==> src/rtl/score_display.sv <==
// -----------------------------------------------------------------------------
// score_display
//
// Takes the 32-bit running score from the score engine, converts it to BCD
// with a sequential double-dabble engine, and scans the result onto a
// time-multiplexed, active-low seven-segment display with leading-zero
// blanking. Lives in the clock_div domain next to the score engine.
//
// Optional feature (macro SCORE_DISPLAY_HIGH_SCORE_EN):
//   Keeps a high-score register that is updated on each isdead rising edge,
//   and lets show_high route that register into the converter instead of
//   the live score (also while isdead is high, for the death screen).
//
// Parameters:
//   DIGITS        number of displayed decimal digits (1..8); the converted
//                 value saturates at 10^DIGITS-1
//   REFRESH_BITS  width of the free-running refresh counter; the scanned
//                 digit advances each time it wraps
//
// Ports:
//   clock_div   in   1         clock
//   reset_n     in   1         asynchronous active-low reset
//   score       in   32        binary score
//   isdead      in   1         player dead; no new conversions start while high
//   show_high   in   1         (optional) convert high_score instead of score
//   high_score  out  32        (optional) highest score seen at a death
//   seg         out  7         segments, active-low, seg[0]=a .. seg[6]=g
//   an          out  DIGITS    digit enables, active-low one-hot, an[0]=units
//   dp          out  1         decimal point, active-low, always off
//   bcd         out  4*DIGITS  BCD of the last completed conversion
//   bcd_valid   out  1         one-cycle pulse when bcd updates
//
// FSM states:
//   state   | meaning
//   S_IDLE  | waiting; start a conversion when allowed
//   S_LOAD  | sample (and saturate) the source, clear the BCD accumulator
//   S_SHIFT | 32 add-3/shift iterations of double-dabble
//   S_DONE  | publish the low DIGITS nibbles to bcd, pulse bcd_valid
// -----------------------------------------------------------------------------
module score_display #(
  parameter int DIGITS       = 8,
  parameter int REFRESH_BITS = 16
) (
  input  logic                clock_div,
  input  logic                reset_n,
  input  logic [31:0]         score,
  input  logic                isdead,
`ifdef SCORE_DISPLAY_HIGH_SCORE_EN
  input  logic                show_high,
  output logic [31:0]         high_score,
`endif
  output logic [6:0]          seg,
  output logic [DIGITS-1:0]   an,
  output logic                dp,
  output logic [4*DIGITS-1:0] bcd,
  output logic                bcd_valid
);

  localparam int IDX_W = (DIGITS > 1) ? $clog2(DIGITS) : 1;

  function automatic logic [31:0] f_max_score(input int n);
    logic [31:0] v;
    v = 32'd1;
    for (int k = 0; k < n; k++) begin
      v = v * 32'd10;
    end
    return v - 32'd1;
  endfunction

  localparam logic [31:0] MAX_SCORE = f_max_score(DIGITS);

  // Segment patterns, active-low, bit order g..a.
  function automatic logic [6:0] f_seg(input logic [3:0] nib);
    logic [6:0] s;
    case (nib)
      4'd0:    s = 7'h40;
      4'd1:    s = 7'h79;
      4'd2:    s = 7'h24;
      4'd3:    s = 7'h30;
      4'd4:    s = 7'h19;
      4'd5:    s = 7'h12;
      4'd6:    s = 7'h02;
      4'd7:    s = 7'h78;
      4'd8:    s = 7'h00;
      4'd9:    s = 7'h10;
      default: s = 7'h7F;
    endcase
    return s;
  endfunction

  typedef enum logic [1:0] {
    S_IDLE  = 2'd0,
    S_LOAD  = 2'd1,
    S_SHIFT = 2'd2,
    S_DONE  = 2'd3
  } state_t;

  state_t                    r_state;
  state_t                    w_state_nxt;
  logic [31:0]               r_bin;
  logic [39:0]               r_acc;
  logic [39:0]               w_acc_adj;
  logic [4:0]                r_bitcnt;
  logic [4*DIGITS-1:0]       r_bcd;
  logic                      r_bcd_valid;
  logic                      w_start;
  logic [31:0]               w_sample;
  logic [31:0]               w_sample_sat;
  logic                      w_unused_acc_msb;

  logic [REFRESH_BITS-1:0]   r_refresh_cnt;
  logic                      w_wrap;
  logic [IDX_W-1:0]          r_digit_idx;
  logic [3:0]                w_nibble;
  logic                      w_blank;
  logic [6:0]                r_seg;
  logic [DIGITS-1:0]         r_an;

`ifdef SCORE_DISPLAY_HIGH_SCORE_EN
  logic [31:0]               r_high_score;
  logic                      r_isdead_d;

  // The high-score view may be converted on the death screen, so show_high
  // overrides the isdead hold.
  assign w_start  = ~isdead | show_high;
  assign w_sample = show_high ? r_high_score : score;

  always_ff @(posedge clock_div or negedge reset_n) begin
    if (!reset_n) begin
      r_isdead_d   <= 1'b0;
      r_high_score <= 32'd0;
    end else begin
      r_isdead_d <= isdead;
      if (isdead && !r_isdead_d && (score > r_high_score)) begin
        r_high_score <= score;
      end
    end
  end

  assign high_score = r_high_score;
`else
  assign w_start  = ~isdead;
  assign w_sample = score;
`endif

  assign w_sample_sat = (w_sample > MAX_SCORE) ? MAX_SCORE : w_sample;

  // ---------------------------------------------------------------------------
  // Conversion FSM
  // ---------------------------------------------------------------------------
  always_ff @(posedge clock_div or negedge reset_n) begin
    if (!reset_n) begin
      r_state <= S_IDLE;
    end else begin
      r_state <= w_state_nxt;
    end
  end

  always_comb begin
    w_state_nxt = r_state;
    case (r_state)
      S_IDLE:  if (w_start) w_state_nxt = S_LOAD;
      S_LOAD:  w_state_nxt = S_SHIFT;
      S_SHIFT: if (r_bitcnt == 5'd31) w_state_nxt = S_DONE;
      S_DONE:  w_state_nxt = S_IDLE;
      default: w_state_nxt = S_IDLE;
    endcase
  end

  // Add-3 correction on every nibble (4-bit adds, no inter-nibble carry).
  always_comb begin
    w_acc_adj = r_acc;
    for (int n = 0; n < 10; n++) begin
      if (r_acc[4*n +: 4] >= 4'd5) begin
        w_acc_adj[4*n +: 4] = r_acc[4*n +: 4] + 4'd3;
      end
    end
  end

  // The accumulator MSB is shifted out; with saturated inputs it stays zero.
  assign w_unused_acc_msb = w_acc_adj[39];

  always_ff @(posedge clock_div or negedge reset_n) begin
    if (!reset_n) begin
      r_bin       <= 32'd0;
      r_acc       <= 40'd0;
      r_bitcnt    <= 5'd0;
      r_bcd       <= '0;
      r_bcd_valid <= 1'b0;
    end else begin
      r_bcd_valid <= 1'b0;
      case (r_state)
        S_LOAD: begin
          r_bin    <= w_sample_sat;
          r_acc    <= 40'd0;
          r_bitcnt <= 5'd0;
        end
        S_SHIFT: begin
          r_acc    <= {w_acc_adj[38:0], r_bin[31]};
          r_bin    <= {r_bin[30:0], 1'b0};
          r_bitcnt <= r_bitcnt + 5'd1;
        end
        S_DONE: begin
          r_bcd       <= r_acc[4*DIGITS-1:0];
          r_bcd_valid <= 1'b1;
        end
        default: ;
      endcase
    end
  end

  // ---------------------------------------------------------------------------
  // Display refresh
  // ---------------------------------------------------------------------------
  assign w_wrap = (r_refresh_cnt == {REFRESH_BITS{1'b1}});

  // Pick the nibble for the current digit and decide blanking: a digit above
  // the units is blank when it and every digit above it are zero.
  always_comb begin
    logic l_nz;
    w_nibble = 4'd0;
    w_blank  = 1'b0;
    l_nz     = 1'b0;
    for (int i = DIGITS - 1; i >= 0; i--) begin
      l_nz = l_nz | (|r_bcd[4*i +: 4]);
      if (r_digit_idx == IDX_W'(i)) begin
        w_nibble = r_bcd[4*i +: 4];
        w_blank  = (i != 0) && !l_nz;
      end
    end
  end

  // Outputs are loaded on the wrap for the digit index current at that wrap,
  // so the first refresh after reset presents digit 0.
  always_ff @(posedge clock_div or negedge reset_n) begin
    if (!reset_n) begin
      r_refresh_cnt <= '0;
      r_digit_idx   <= '0;
      r_seg         <= 7'h7F;
      r_an          <= '1;
    end else begin
      r_refresh_cnt <= r_refresh_cnt + REFRESH_BITS'(1);
      if (w_wrap) begin
        r_an  <= ~(DIGITS'(1) << r_digit_idx);
        r_seg <= w_blank ? 7'h7F : f_seg(w_nibble);
        if (r_digit_idx == IDX_W'(DIGITS - 1)) begin
          r_digit_idx <= '0;
        end else begin
          r_digit_idx <= r_digit_idx + IDX_W'(1);
        end
      end
    end
  end

  assign seg       = r_seg;
  assign an        = r_an;
  assign dp        = 1'b1;
  assign bcd       = r_bcd;
  assign bcd_valid = r_bcd_valid;

endmodule
==> config.mk <==
export PLATFORM = asap7
export DESIGN_NAME = score_display
export DESIGN_NICKNAME = d
export VERILOG_FILES = /design/src/rtl/score_display.sv
export SDC_FILE = /design/constraint.sdc
export NUM_CORES = 1
export LEC_CHECK = 0
export BUFFER_PORTS_ARGS = -buffer_cell BUFx2_ASAP7_75t_R
export CORE_UTILIZATION = 60
export CORNER = WC
export DETAILED_ROUTE_END_ITERATION = 8
export GPL_ROUTABILITY_DRIVEN = 0
export PLACE_DENSITY = 0.82
export SKIP_LAST_GASP = 1
export SLEW_MARGIN = 20
export SYNTH_ARGS = -nofsm -noshare
export SYNTH_HDL_FRONTEND = slang
export SYNTH_SLANG_ARGS = --single-unit
==> constraint.sdc <==
# times in ps, capacitances in fF
create_clock -name clock_div -period 770 [get_ports clock_div]
set_input_delay 77 -clock clock_div [delete_from_list [all_inputs] [get_ports clock_div]]
set_output_delay 77 -clock clock_div [all_outputs]
set_load 1 [all_outputs]
## Word level (Yosys, flattened, before mapping)

Memories as Yosys holds them, arrays and structs flattened.
Cells that the tools add are included.

- $add $sub $neg: 13
- Magnitude comparators: 11
- Eq/ne operators: 14
- Shift-type cells: 1
- Multiplexer cells: 36
- Bitwise gates (word level): 7
- Reductions and logical operators: 18

Operators with widths:

| cell | count |
|---|---|
| $pmux W40 S2 | 1 |
| $mux W4 | 17 |
| $pmux W32 S2 | 1 |
| $ge A4 B3 Y1 const B | 10 |
| $add A4 B2 Y4 const B | 9 |
| $gt A32 B27 Y1 const B | 1 |
| $mux W32 | 1 |
| $reduce_or A4 Y1 | 7 |
| $add A16 B1 Y16 const B | 1 |
| $eq A16 B16 Y1 const B | 1 |
| $eq A3 B3 Y1 const B | 4 |
| $pmux W5 S2 | 1 |
| $mux W1 | 9 |
| $not A8 Y8 | 1 |
| $pmux W2 S4 | 1 |
| $shl A1 B3 Y8 const A | 1 |
| $logic_not A1 Y1 | 7 |
| $mux W7 | 1 |
| $eq A3 B2 Y1 const B | 2 |
| $mux W3 | 2 |
| $or A1 B1 Y1 | 6 |
| $add A5 B1 Y5 const B | 1 |
| $eq A5 B5 Y1 const B | 1 |
| $eq A2 B2 Y1 const B | 2 |
| other kinds (10) | 12 |

- Register bits: 146
- Bits in read-only memories: 112
- Input bits: 35
- Output and inout port bits: 49
- Logic and storage cells: 111
- Memories kept: 1

Memories:

| name | words | width | read ports | clocked after memory_dff | wr ports | line | RTL |
|---|---|---|---|---|---|---|---|
| (name not given) | 16 | 7 | 1 | 0 | 0 | 75 | `case (nib)` |

## Logic depth before layout (Yosys ltp)

Gate-level depths: netlist (run 1).

- Word-level depth: 11
- Gate-level depth with buffers: 10
- Mapped depth without buffers: 7

## Worst setup path before layout (run 1)

Ideal clock, no wire load.

- Path type: register to register
- Start: reg r_refresh_cnt[0]
- End: reg r_seg[1], in the netlist seg[1]
- Setup time: 34.2 ps
- Arrival: 553.9 ps
- Data required time: 735.8 ps
- Setup slack: 181.9 ps
- Stages on the path, launching flop included: 8
- Cell sequence: DFFASRHQNx1 OR5x1 OR4x1 OR3x1 OR3x1 NOR2x1 BUFx3 OA22x2

- Word-level cells in the longest chain between the ends: 1

Ends and longest elaborated chain:

| item | line | RTL |
|---|---|---|
| from (decl) | 111 | `logic [REFRESH_BITS-1:0] r_refresh_cnt;` |
| from (signal assigned) | 242 | `r_refresh_cnt <= r_refresh_cnt + REFRESH_BITS'(1);` |
| $eq A16 B16 Y1 | 215 | `assign w_wrap = (r_refresh_cnt == {REFRESH_BITS{1'b1}});` |
| to (signal assigned) | 245 | `r_seg <= w_blank ? 7'h7F : f_seg(w_nibble);` |
| to (decl) | 116 | `logic [6:0] r_seg;` |

Every way passes these cells.
A chain may end at the register's enable or synchronous reset.

## Worst setup path in the final report (run 1)

- Start: reg r_refresh_cnt[0]
- End: reg r_an[0], in the netlist an[0]

- Word-level cells in the longest chain between the ends: 1

Ends and longest elaborated chain:

| item | line | RTL |
|---|---|---|
| $eq A16 B16 Y1 | 215 |  |
| to (signal assigned) | 244 | `r_an <= ~(DIGITS'(1) << r_digit_idx);` |
| to (decl) | 117 | `logic [DIGITS-1:0] r_an;` |

Every way passes these cells.

==> results.cfg, run 1 <==
[routing]
ant_nets = 0
drt-wirelength-per-cell_um = 1.95
drt_wl_total_um = 2240
viasPerCell = 7.45
drc = 0
drt_iter0_drc = 254
vias = 8588
drt_first_pass_iters = 4

[timing]
setup_ws_ps = 109
worst_slew_pin_slew_ps = 219
tns_ps = 0
min_period_ps = 661
rsz0062_at_grt = false
maxSlewHeadroom_pct = 31.7
hold_viol = 0
setup_viol = 0
fmax_ghz = 1.51
drv_slew = 0
period_share_pct = 85.9
skew_ps = 8.37

[clock_network]
cts_resized = 0
insertion_delay_ps = 125
numCtsBuffers = 17
h-tree-depth = 4
clock-root-buffer = BUFx4
cts_tree = built
cts.path.max_buffers = 2
clkSinkCount = 138
path_clk_slew_ps = 23
post-cts-setup-buffers = 0
hold_buffers = 21

[global_route]
grt_pass1_wl_um = 3550
grt_pass1_vias = 7370
grt_max_degree = 72
grt-ovfl-total = 0
grtUsageTotal_pct = 10.3

[finish]
layout.nets = 1072
drive_above_1_share_pct = 31.4
syn_to_final_growth_pct = 13.6
antenna_cells = 0

[critical_path]
cp.arrival_ps = 751
setup.worst_path.start_class = flop
worstPathCellList = OR5x1, OR4x1, OR3x1, OR3x1, NOR2x1, BUFx2, OA21x2
cp_slowest_cell = DFFASRHQNx1
max_stage_delay_ps = 118
required_ps = 860
end_kind = flop
cp_max_fo = 14
cp_top_family = simple AND/OR/NAND/NOR gates
criticalPathCategory = reg2reg
crit_buf_inv = 1
path_common_cell = OR3x1

[pwr]
p_leak_nw = 1330
vdd_ir_drop_max_mv = 1.92
cellPowerDensity_mw_per_mm2 = 6150

[placed_design]
post-place-ws_ps = 119
place_hpwl_um = 1540
io_buffers = 82

[synthesis]
syn_area_um2 = 119
synth_cell_types = 35
avgSynthCellArea_um2 = 0.138
ys_warn_count = 1
ys_ff_latch = 138
syn_inst = 861
yosysSeqAreaShare_pct = 43.9

[run]
cap_violations = 0

[floorplan]
die_w_um = 16.1
die_height_um = 16.1
start_util_pct = 61.6
die-area_um2 = 259
rows = 51
ios = 84
core_um2 = 193

[worst_hold_path]
hp-class = in2async

[outcome]
status = finished clean
[report_power, final]
group          internal, mW  switching, mW
logic                 0.196          0.187
registers             0.224         0.0627
clock network        0.0907         0.0704
[kinds of logic after synthesis]
logic type | after synthesis | synth area share [%]
compound gates | 264 | 25.0
xor+xnor | 22 | 2.96
fa+ha+maj | 2 | 0.220
buf+inv | 195 | 9.82
flops | 138 | 43.9
other cells | 1 | 0.0367
simple gates | 239 | 18.1
[area by class of cell]
class                      instances  area [um2]
clock buffer                      21        4.02
clock inverter                    11        1.05
fill                             999        58.0
inverter                          89        3.95
multi-input combinational        527        55.1
sequential                       138        52.3
tap                              102        2.97
tie                              139        6.08
timing repair buffer             125        9.87
[through the flow]
stage / hold slack, ps / total power [mW] / std cells / cell area, um2 / utilization (%)
2_1_floorplan: 34.2 / 0.625 / 999 / 125 / -
5_1_grt: 4.58 / 0.859 / 1152 / 135 / 70.0
3_3_place_gp: 89.0 / 0.658 / 1091 / 128 / 66.0
3_5_place_dp: 88.8 / 0.668 / 1097 / 128 / 66.3
4_1_cts: 7.86 / 0.830 / 1150 / 135 / 69.8
6_report: 8.18 / 0.832 / 1152 / 135 / 70.0
[per-layer routing]
| layer | share of wire (%) | up-vias | track usage [%] | wire length, um |
|---|---|---|---|---|
| M1 | - | 3133 | - | - |
| M2 | 35 | 4754 | 24.3 | 780 |
| M3 | 50 | 606 | 20.3 | 1130 |
| M4 | 10 | 95 | 2.23 | 233 |
| M5 | 4.5 | 0 | 4.03 | 102 |
| M6 | 0 | 0 | 0 | 0 |
| M7 | 0 | - | 0 | 0 |
[final timing paths]
check,slack [ps],startpoint,to,cells after the start
max,109,r_refresh_cnt[0]$_DFF_PN0_,an[0]$_DFFE_PN1P_,7
min,8,reset_n,bcd[2]$_DFFE_PN0P_,3
max reg2reg,109,r_refresh_cnt[0]$_DFF_PN0_,an[0]$_DFFE_PN1P_,7
min reg2reg,90,r_bin[31]$_DFFE_PN0P_,r_bin[31]$_DFFE_PN0P_,1
max in group asynchronous,560,reset_n,r_bitcnt[3]$_DFFE_PN0P_,6
min in group clock_div,12,score[0],r_bin[0]$_DFFE_PN0P_,3
[cell usage in the layout, fill, tap and decap left out, types with 4 or more instances in the layout]
cell         Yosys  layout
TIEHIx1          1     139
DFFASRHQNx1    138     138
BUFx2          104     114
NAND2x1        103     103
INVx1           89      87
AO21x1          69      69
OA21x2          65      65
OA211x2         38      38
OR3x1           31      31
OAI22x1         24      24
AND3x1          24      24
NOR2x1          20      20
AO32x1          20      20
OR2x2           18      18
BUFx10           0      18
OAI21x1         16      16
AND4x1          13      13
AND2x2          12      12
OR4x1           11      11
XOR2x2          11      11
XNOR2x2         11      11
AO221x1          9       9
OA22x2           8       8
INVx4            0       7
AOI21x1          6       6
BUFx3            1       4
[worst reg2reg max path, stage by stage, from the launching register on]
cell and delay (ps):
DFFASRHQNx1 118, OR5x1 100, OR4x1 79, OR3x1 66
OR3x1 72, NOR2x1 96, BUFx2 65, OA21x2 34
[sequential cells by signal (all words and copies together) (netlist names)]
register and flops:
bcd 32, r_refresh_cnt 16, r_state 2, r_acc 32, bcd_valid 1, an 8
r_bin 32, r_bitcnt 5, r_digit_idx 3, seg 7
[synth_stat cells]
library cell | number | area share [%]
BUFx3 | 1 | 0.073
NOR2x1 | 20 | 1.5
OA22x2 | 8 | 0.98
DFFASRHQNx1 | 138 | 44
AND4x1 | 13 | 1.1
MAJx2 | 2 | 0.22
OA21x2 | 65 | 5.6
AO32x1 | 20 | 2.0
AO22x1 | 1 | 0.11
OA31x2 | 3 | 0.55
OR2x2 | 18 | 1.3
INVx1 | 89 | 3.3
BUFx6f | 1 | 0.12
AO21x1 | 69 | 5.1
AND2x2 | 12 | 0.88
NAND2x1 | 103 | 7.6
AO221x1 | 9 | 1.1
AO31x2 | 1 | 0.20
AND5x1 | 3 | 0.29
XOR2x2 | 11 | 1.5
OAI22x1 | 24 | 2.9
TIEHIx1 | 1 | 0.037
OA211x2 | 38 | 3.7
NOR3x1 | 1 | 0.13
AO211x2 | 1 | 0.20
AND3x1 | 24 | 1.8
AOI21x1 | 6 | 0.59
OR5x1 | 2 | 0.20
AOI211x1 | 3 | 0.44
OR4x1 | 11 | 0.94
OR3x1 | 31 | 2.3
BUFx2 | 104 | 6.4
OAI21x1 | 16 | 1.6
OR2x6 | 1 | 0.15
XNOR2x2 | 11 | 1.5
Note: power is estimated with default switching activity, not from simulation.
==> run 2: changes to the inputs <==
- CORE_UTILIZATION: 60 -> 65
- PLACE_DENSITY: 0.82 -> 0.88
- clock period: 770 -> 840 ps (I/O delays scaled with it)
==> results.cfg, run 2 (synthesized netlist as in run 1, its figures left out) <==
[timing]
min_period_ps = 668
rsz0062_at_grt = false
hold_viol = 0
tns_ps = 0
setup_viol = 0
period_share_pct = 79.6
drv_slew = 0
hold_ws_ps = 6.38
maxSlewHeadroom_pct = 27.3
skew_ps = 8.43
fmax_ghz = 1.50
worst_slew_pin_slew_ps = 233

[floorplan]
die-area_um2 = 241
core_um2 = 179
ios = 84
rows = 49
start_util_pct = 66.7
die_w_um = 15.5
die_height_um = 15.5

[critical_path]
cp.arrival_ps = 760
crit_buf_inv = 0
r2r_setup_slack_ps = 172
required_ps = 932
setup.worst_path.start_class = flop
r2r_end = r_digit_idx[2]$_DFFE_PN0P_
max_stage_delay_ps = 116
cp_num_cells = 7
startpoint = r_refresh_cnt[0]$_DFF_PN0_
cp_max_fo = 16
reg2reg_from = r_refresh_cnt[0]$_DFF_PN0_
rr_worst_depth = 7
end_kind = flop
criticalPathCategory = reg2reg
worstPathCellList = OR5x1, OR4x1, OR3x1, OR3x1, NOR2x1, NAND2x1, XNOR2x2
cp_top_family = simple AND/OR/NAND/NOR gates
path_common_cell = OR3x1
endpoint = r_digit_idx[2]$_DFFE_PN0P_
cp_slowest_cell = DFFASRHQNx1

[global_route]
grt_pass1_vias = 7489
grt-ovfl-total = 0
grt_max_degree = 86
grt_pass1_wl_um = 3590
grtUsageTotal_pct = 11.2

[pwr]
power_frac_comb_pct = 45.5
switchingPower_mw = 0.288
cellPowerDensity_mw_per_mm2 = 5690
sequentialPowerShare_pct = 34.6
swShare_pct = 37.7
p_leak_nw = 1310
vdd_ir_drop_max_mv = 2.21
clock_power_share_pct = 19.9
p_int_mw = 0.474

[finish]
seqCellArea_um2 = 52.3
post-route-util_pct = 75.2
syn_to_final_growth_pct = 12.6
drive_above_1_share_pct = 30.7
final_cell_mix = TIEHIx1, DFFASRHQNx1, BUFx2, NAND2x1, INVx1
layout.nets = 1061
nFillCells = 842
final_common_cell = TIEHIx1
antenna_cells = 0
multi_input_area_um2 = 55.1

[clock_network]
clkSinkCount = 138
insertion_delay_ps = 125
numCtsBuffers = 17
path_clk_slew_ps = 22
cts.path.max_buffers = 2
h-tree-depth = 4
cts_tree = built
clock-root-buffer = BUFx4
post-cts-setup-buffers = 0

[placed_design]
io_buffers = 82
place_hpwl_um = 1540

[routing]
drt_iter0_drc = 328
drt_first_pass_iters = 4
drc = 0
vias = 8467
ant_nets = 0
drt-wirelength-per-cell_um = 1.95
drt_wl_total_um = 2210
viasPerCell = 7.45

[worst_hold_path]
hp-class = in2reg
hold_path.startpoint = score[25]

[outcome]
status = finished clean

[run]
cap_violations = 0
==> run 2: worst min path at each step <==
stage,cells after the start,to
after CTS,2,r_bin[25]$_DFFE_PN0P_
final,2,r_bin[25]$_DFFE_PN0P_
after global routing,2,r_bin[25]$_DFFE_PN0P_
after floorplan,0,an[0]$_DFFE_PN1P_
after global placement,1,r_bin[31]$_DFFE_PN0P_
after detailed placement,1,r_bin[31]$_DFFE_PN0P_
==> run 2: final cells by class <==
class / instances / area share, %
multi-input cells: 527 / 41.1
flip-flops and latches: 138 / 39.0
repair buffers: 114 / 6.45
tie cells: 139 / 4.53
clock buffers: 24 / 3.45
inverters: 89 / 2.93
well taps: 98 / 2.13
clock inverters: 8 / 0.478
==> run 2: worst reg2reg max path, stage delays in order, from the launching register on <==
cell and delay (ps):
DFFASRHQNx1 116, OR5x1 101, OR4x1 78, OR3x1 68, OR3x1 74, NOR2x1 102, NAND2x1 45, XNOR2x2 51
==> run 2: per-stage QoR <==
step	power, mW	instances	cell area, um2	setup slack, ps
after CTS	0.762	1137	134	172
after detailed placement	0.609	1087	128	182
after floorplan	0.573	999	125	252
after global routing	0.789	1137	134	152
after global placement	0.600	1085	127	195
final	0.763	1137	134	172
==> run 2: routing by layer <==
metal | routed length, um | share of wire (%) | GRT usage (%)
M5 | 80 | 3.6 | 3.34
M6 | 0 | 0 | 0
M3 | 1150 | 52 | 23.4
M4 | 252 | 11 | 3.06
M7 | 0 | 0 | 0
M2 | 728 | 33 | 25.1
==> run 2: power groups by stage <==
stage	clock network (mW)	logic (mW)	registers (mW)
2_1_floorplan	0	0.338	0.235
3_3_place_gp	0	0.336	0.264
3_5_place_dp	0	0.344	0.265
4_1_cts	0.153	0.346	0.263
5_1_grt	0.158	0.364	0.267
6_report	0.152	0.347	0.264
==> run 2: what timing repair did <==
item | CTS | global route
gates resized for setup | 0 | 0
hold endpoints to repair | 82 | 0
hold buffers | 18 | 0
==> run 3: changes to the inputs <==
- CORE_UTILIZATION: 65 -> 60
- PLACE_DENSITY: 0.88 -> 0.82
- clock period: 840 -> 650 ps (I/O delays scaled with it)
==> results.cfg, run 3 (synthesized netlist as in run 1, its figures left out) <==
[clock_network]
h-tree-depth = 4
clkSinkCount = 138
post-cts-setup-buffers = 0
path_clk_slew_ps = 22
insertion_delay_ps = 123
cts.path.max_buffers = 2
cts_tree = built
clock-root-buffer = BUFx4
numCtsBuffers = 17

[floorplan]
core_um2 = 193
die_w_um = 16.1
die-area_um2 = 259
die_height_um = 16.1
start_util_pct = 61.6
rows = 51
ios = 84

[timing]
min_period_ps = 609
hold_viol = 0
fmax_ghz = 1.64
setup_viol = 0
maxSlewHeadroom_pct = 35.8
skew_ps = 7.97
tns_ps = 0
worst_slew_pin_slew_ps = 206
period_share_pct = 93.7
drv_slew = 0
rsz0062_at_grt = false

[critical_path]
cp.arrival_ps = 699
setup.worst_path.start_class = flop
end_kind = flop
required_ps = 739
criticalPathCategory = reg2reg
cp_max_fo = 10
r2r_setup_slack_ps = 41

[routing]
drc = 0
vias = 8419
ant_nets = 0
drt_wl_total_um = 2230
viasPerCell = 7.26
drt_first_pass_iters = 4
drt-wirelength-per-cell_um = 1.93
drt_iter0_drc = 296

[outcome]
status = finished clean

[placed_design]
place_hpwl_um = 1540
placedCellCount = 1102
io_buffers = 82

[global_route]
grt_pass1_wl_um = 3580
grt_pass1_vias = 7322
grtUsageTotal_pct = 10.4
grt_max_degree = 73
grt-ovfl-total = 0

[finish]
syn_to_final_growth_pct = 14.0
final_cell_mix = TIEHIx1, DFFASRHQNx1, BUFx2, NAND2x1, INVx1
drive_above_1_share_pct = 32.0
layout.nets = 1079
final_common_cell = TIEHIx1
post-route-util_pct = 70.3
antenna_cells = 0
final_cells = 1159

[pwr]
p_leak_nw = 1350
cellPowerDensity_mw_per_mm2 = 7250
vdd_ir_drop_max_mv = 2.38
total_power_mw = 0.985

[run]
cap_violations = 0

[worst_hold_path]
hp-class = in2async
run 3: worst paths after layout:
| kind | startpoint | to | cells after the start |
|---|---|---|---|
| worst min register to register | r_bin[30]$_DFFE_PN0P_ | r_bin[31]$_DFFE_PN0P_ | 1 |
| min in group clock_div | score[16] | r_bin[16]$_DFFE_PN0P_ | 3 |
| worst min-delay path | reset_n | r_acc[17]$_DFFE_PN0P_ | 3 |
| max in group asynchronous | reset_n | r_acc[25]$_DFFE_PN0P_ | 4 |
| worst max register to register | r_refresh_cnt[2]$_DFF_PN0_ | seg[0]$_DFFE_PN1P_ | 7 |
| worst max-delay path | r_refresh_cnt[2]$_DFF_PN0_ | seg[0]$_DFFE_PN1P_ | 7 |
run 3: power breakdown:
group,total (mW),switching [mW],internal (mW),leakage [nW]
Sequential,0.341,0.0748,0.266,307
Clock,0.190,0.0785,0.111,98.8
Combinational,0.455,0.221,0.233,940
Total,0.985,0.374,0.609,1350
run 3: per-stage QoR:
step	hold WS, ps	worst slack, ps	area, um2
2_1_floorplan	22.2	61.9	125
3_3_place_gp	87.7	33.0	128
3_5_place_dp	88.4	23.7	129
4_1_cts	1.12	13.8	136
5_1_grt	0.0348	27.8	136
6_report	0.548	40.8	136
run 3: cell type report:
class,instances,area [um2]
Sequential cell,138,52.3
Tie cell,139,6.08
Inverter,89,3.94
Clock inverter,9,0.729
Tap cell,102,2.97
Timing Repair Buffer,132,10.4
Clock buffer,23,4.30
Fill cell,982,57.4
Multi-Input combinational cell,527,55.2
run 3: routing by layer:
layer / track usage [%] / wire, um / up-vias
M5: 3.45 / 84 / 0
M7: 0 / 0 / -
M6: 0 / 0 / 0
M2: 24.9 / 771 / 4590
M1: - / - / 3147
M3: 20.5 / 1140 / 598
M4: 2.15 / 241 / 84
run 3: critical path: stages (launching register included):
cell and delay, ps:
DFFASRHQNx1 107, OR5x1 93, OR4x1 78, OR3x1 66
OR3x1 78, NOR2x2 52, BUFx2 60, OA22x2 41
run 3: timing repair:
action / in CTS / in global routing
gates resized for setup: 0 / 1
hold endpoints to repair: 78 / 3
hold buffers: 22 / 3
endpoints found under the setup margin: 0 / 6
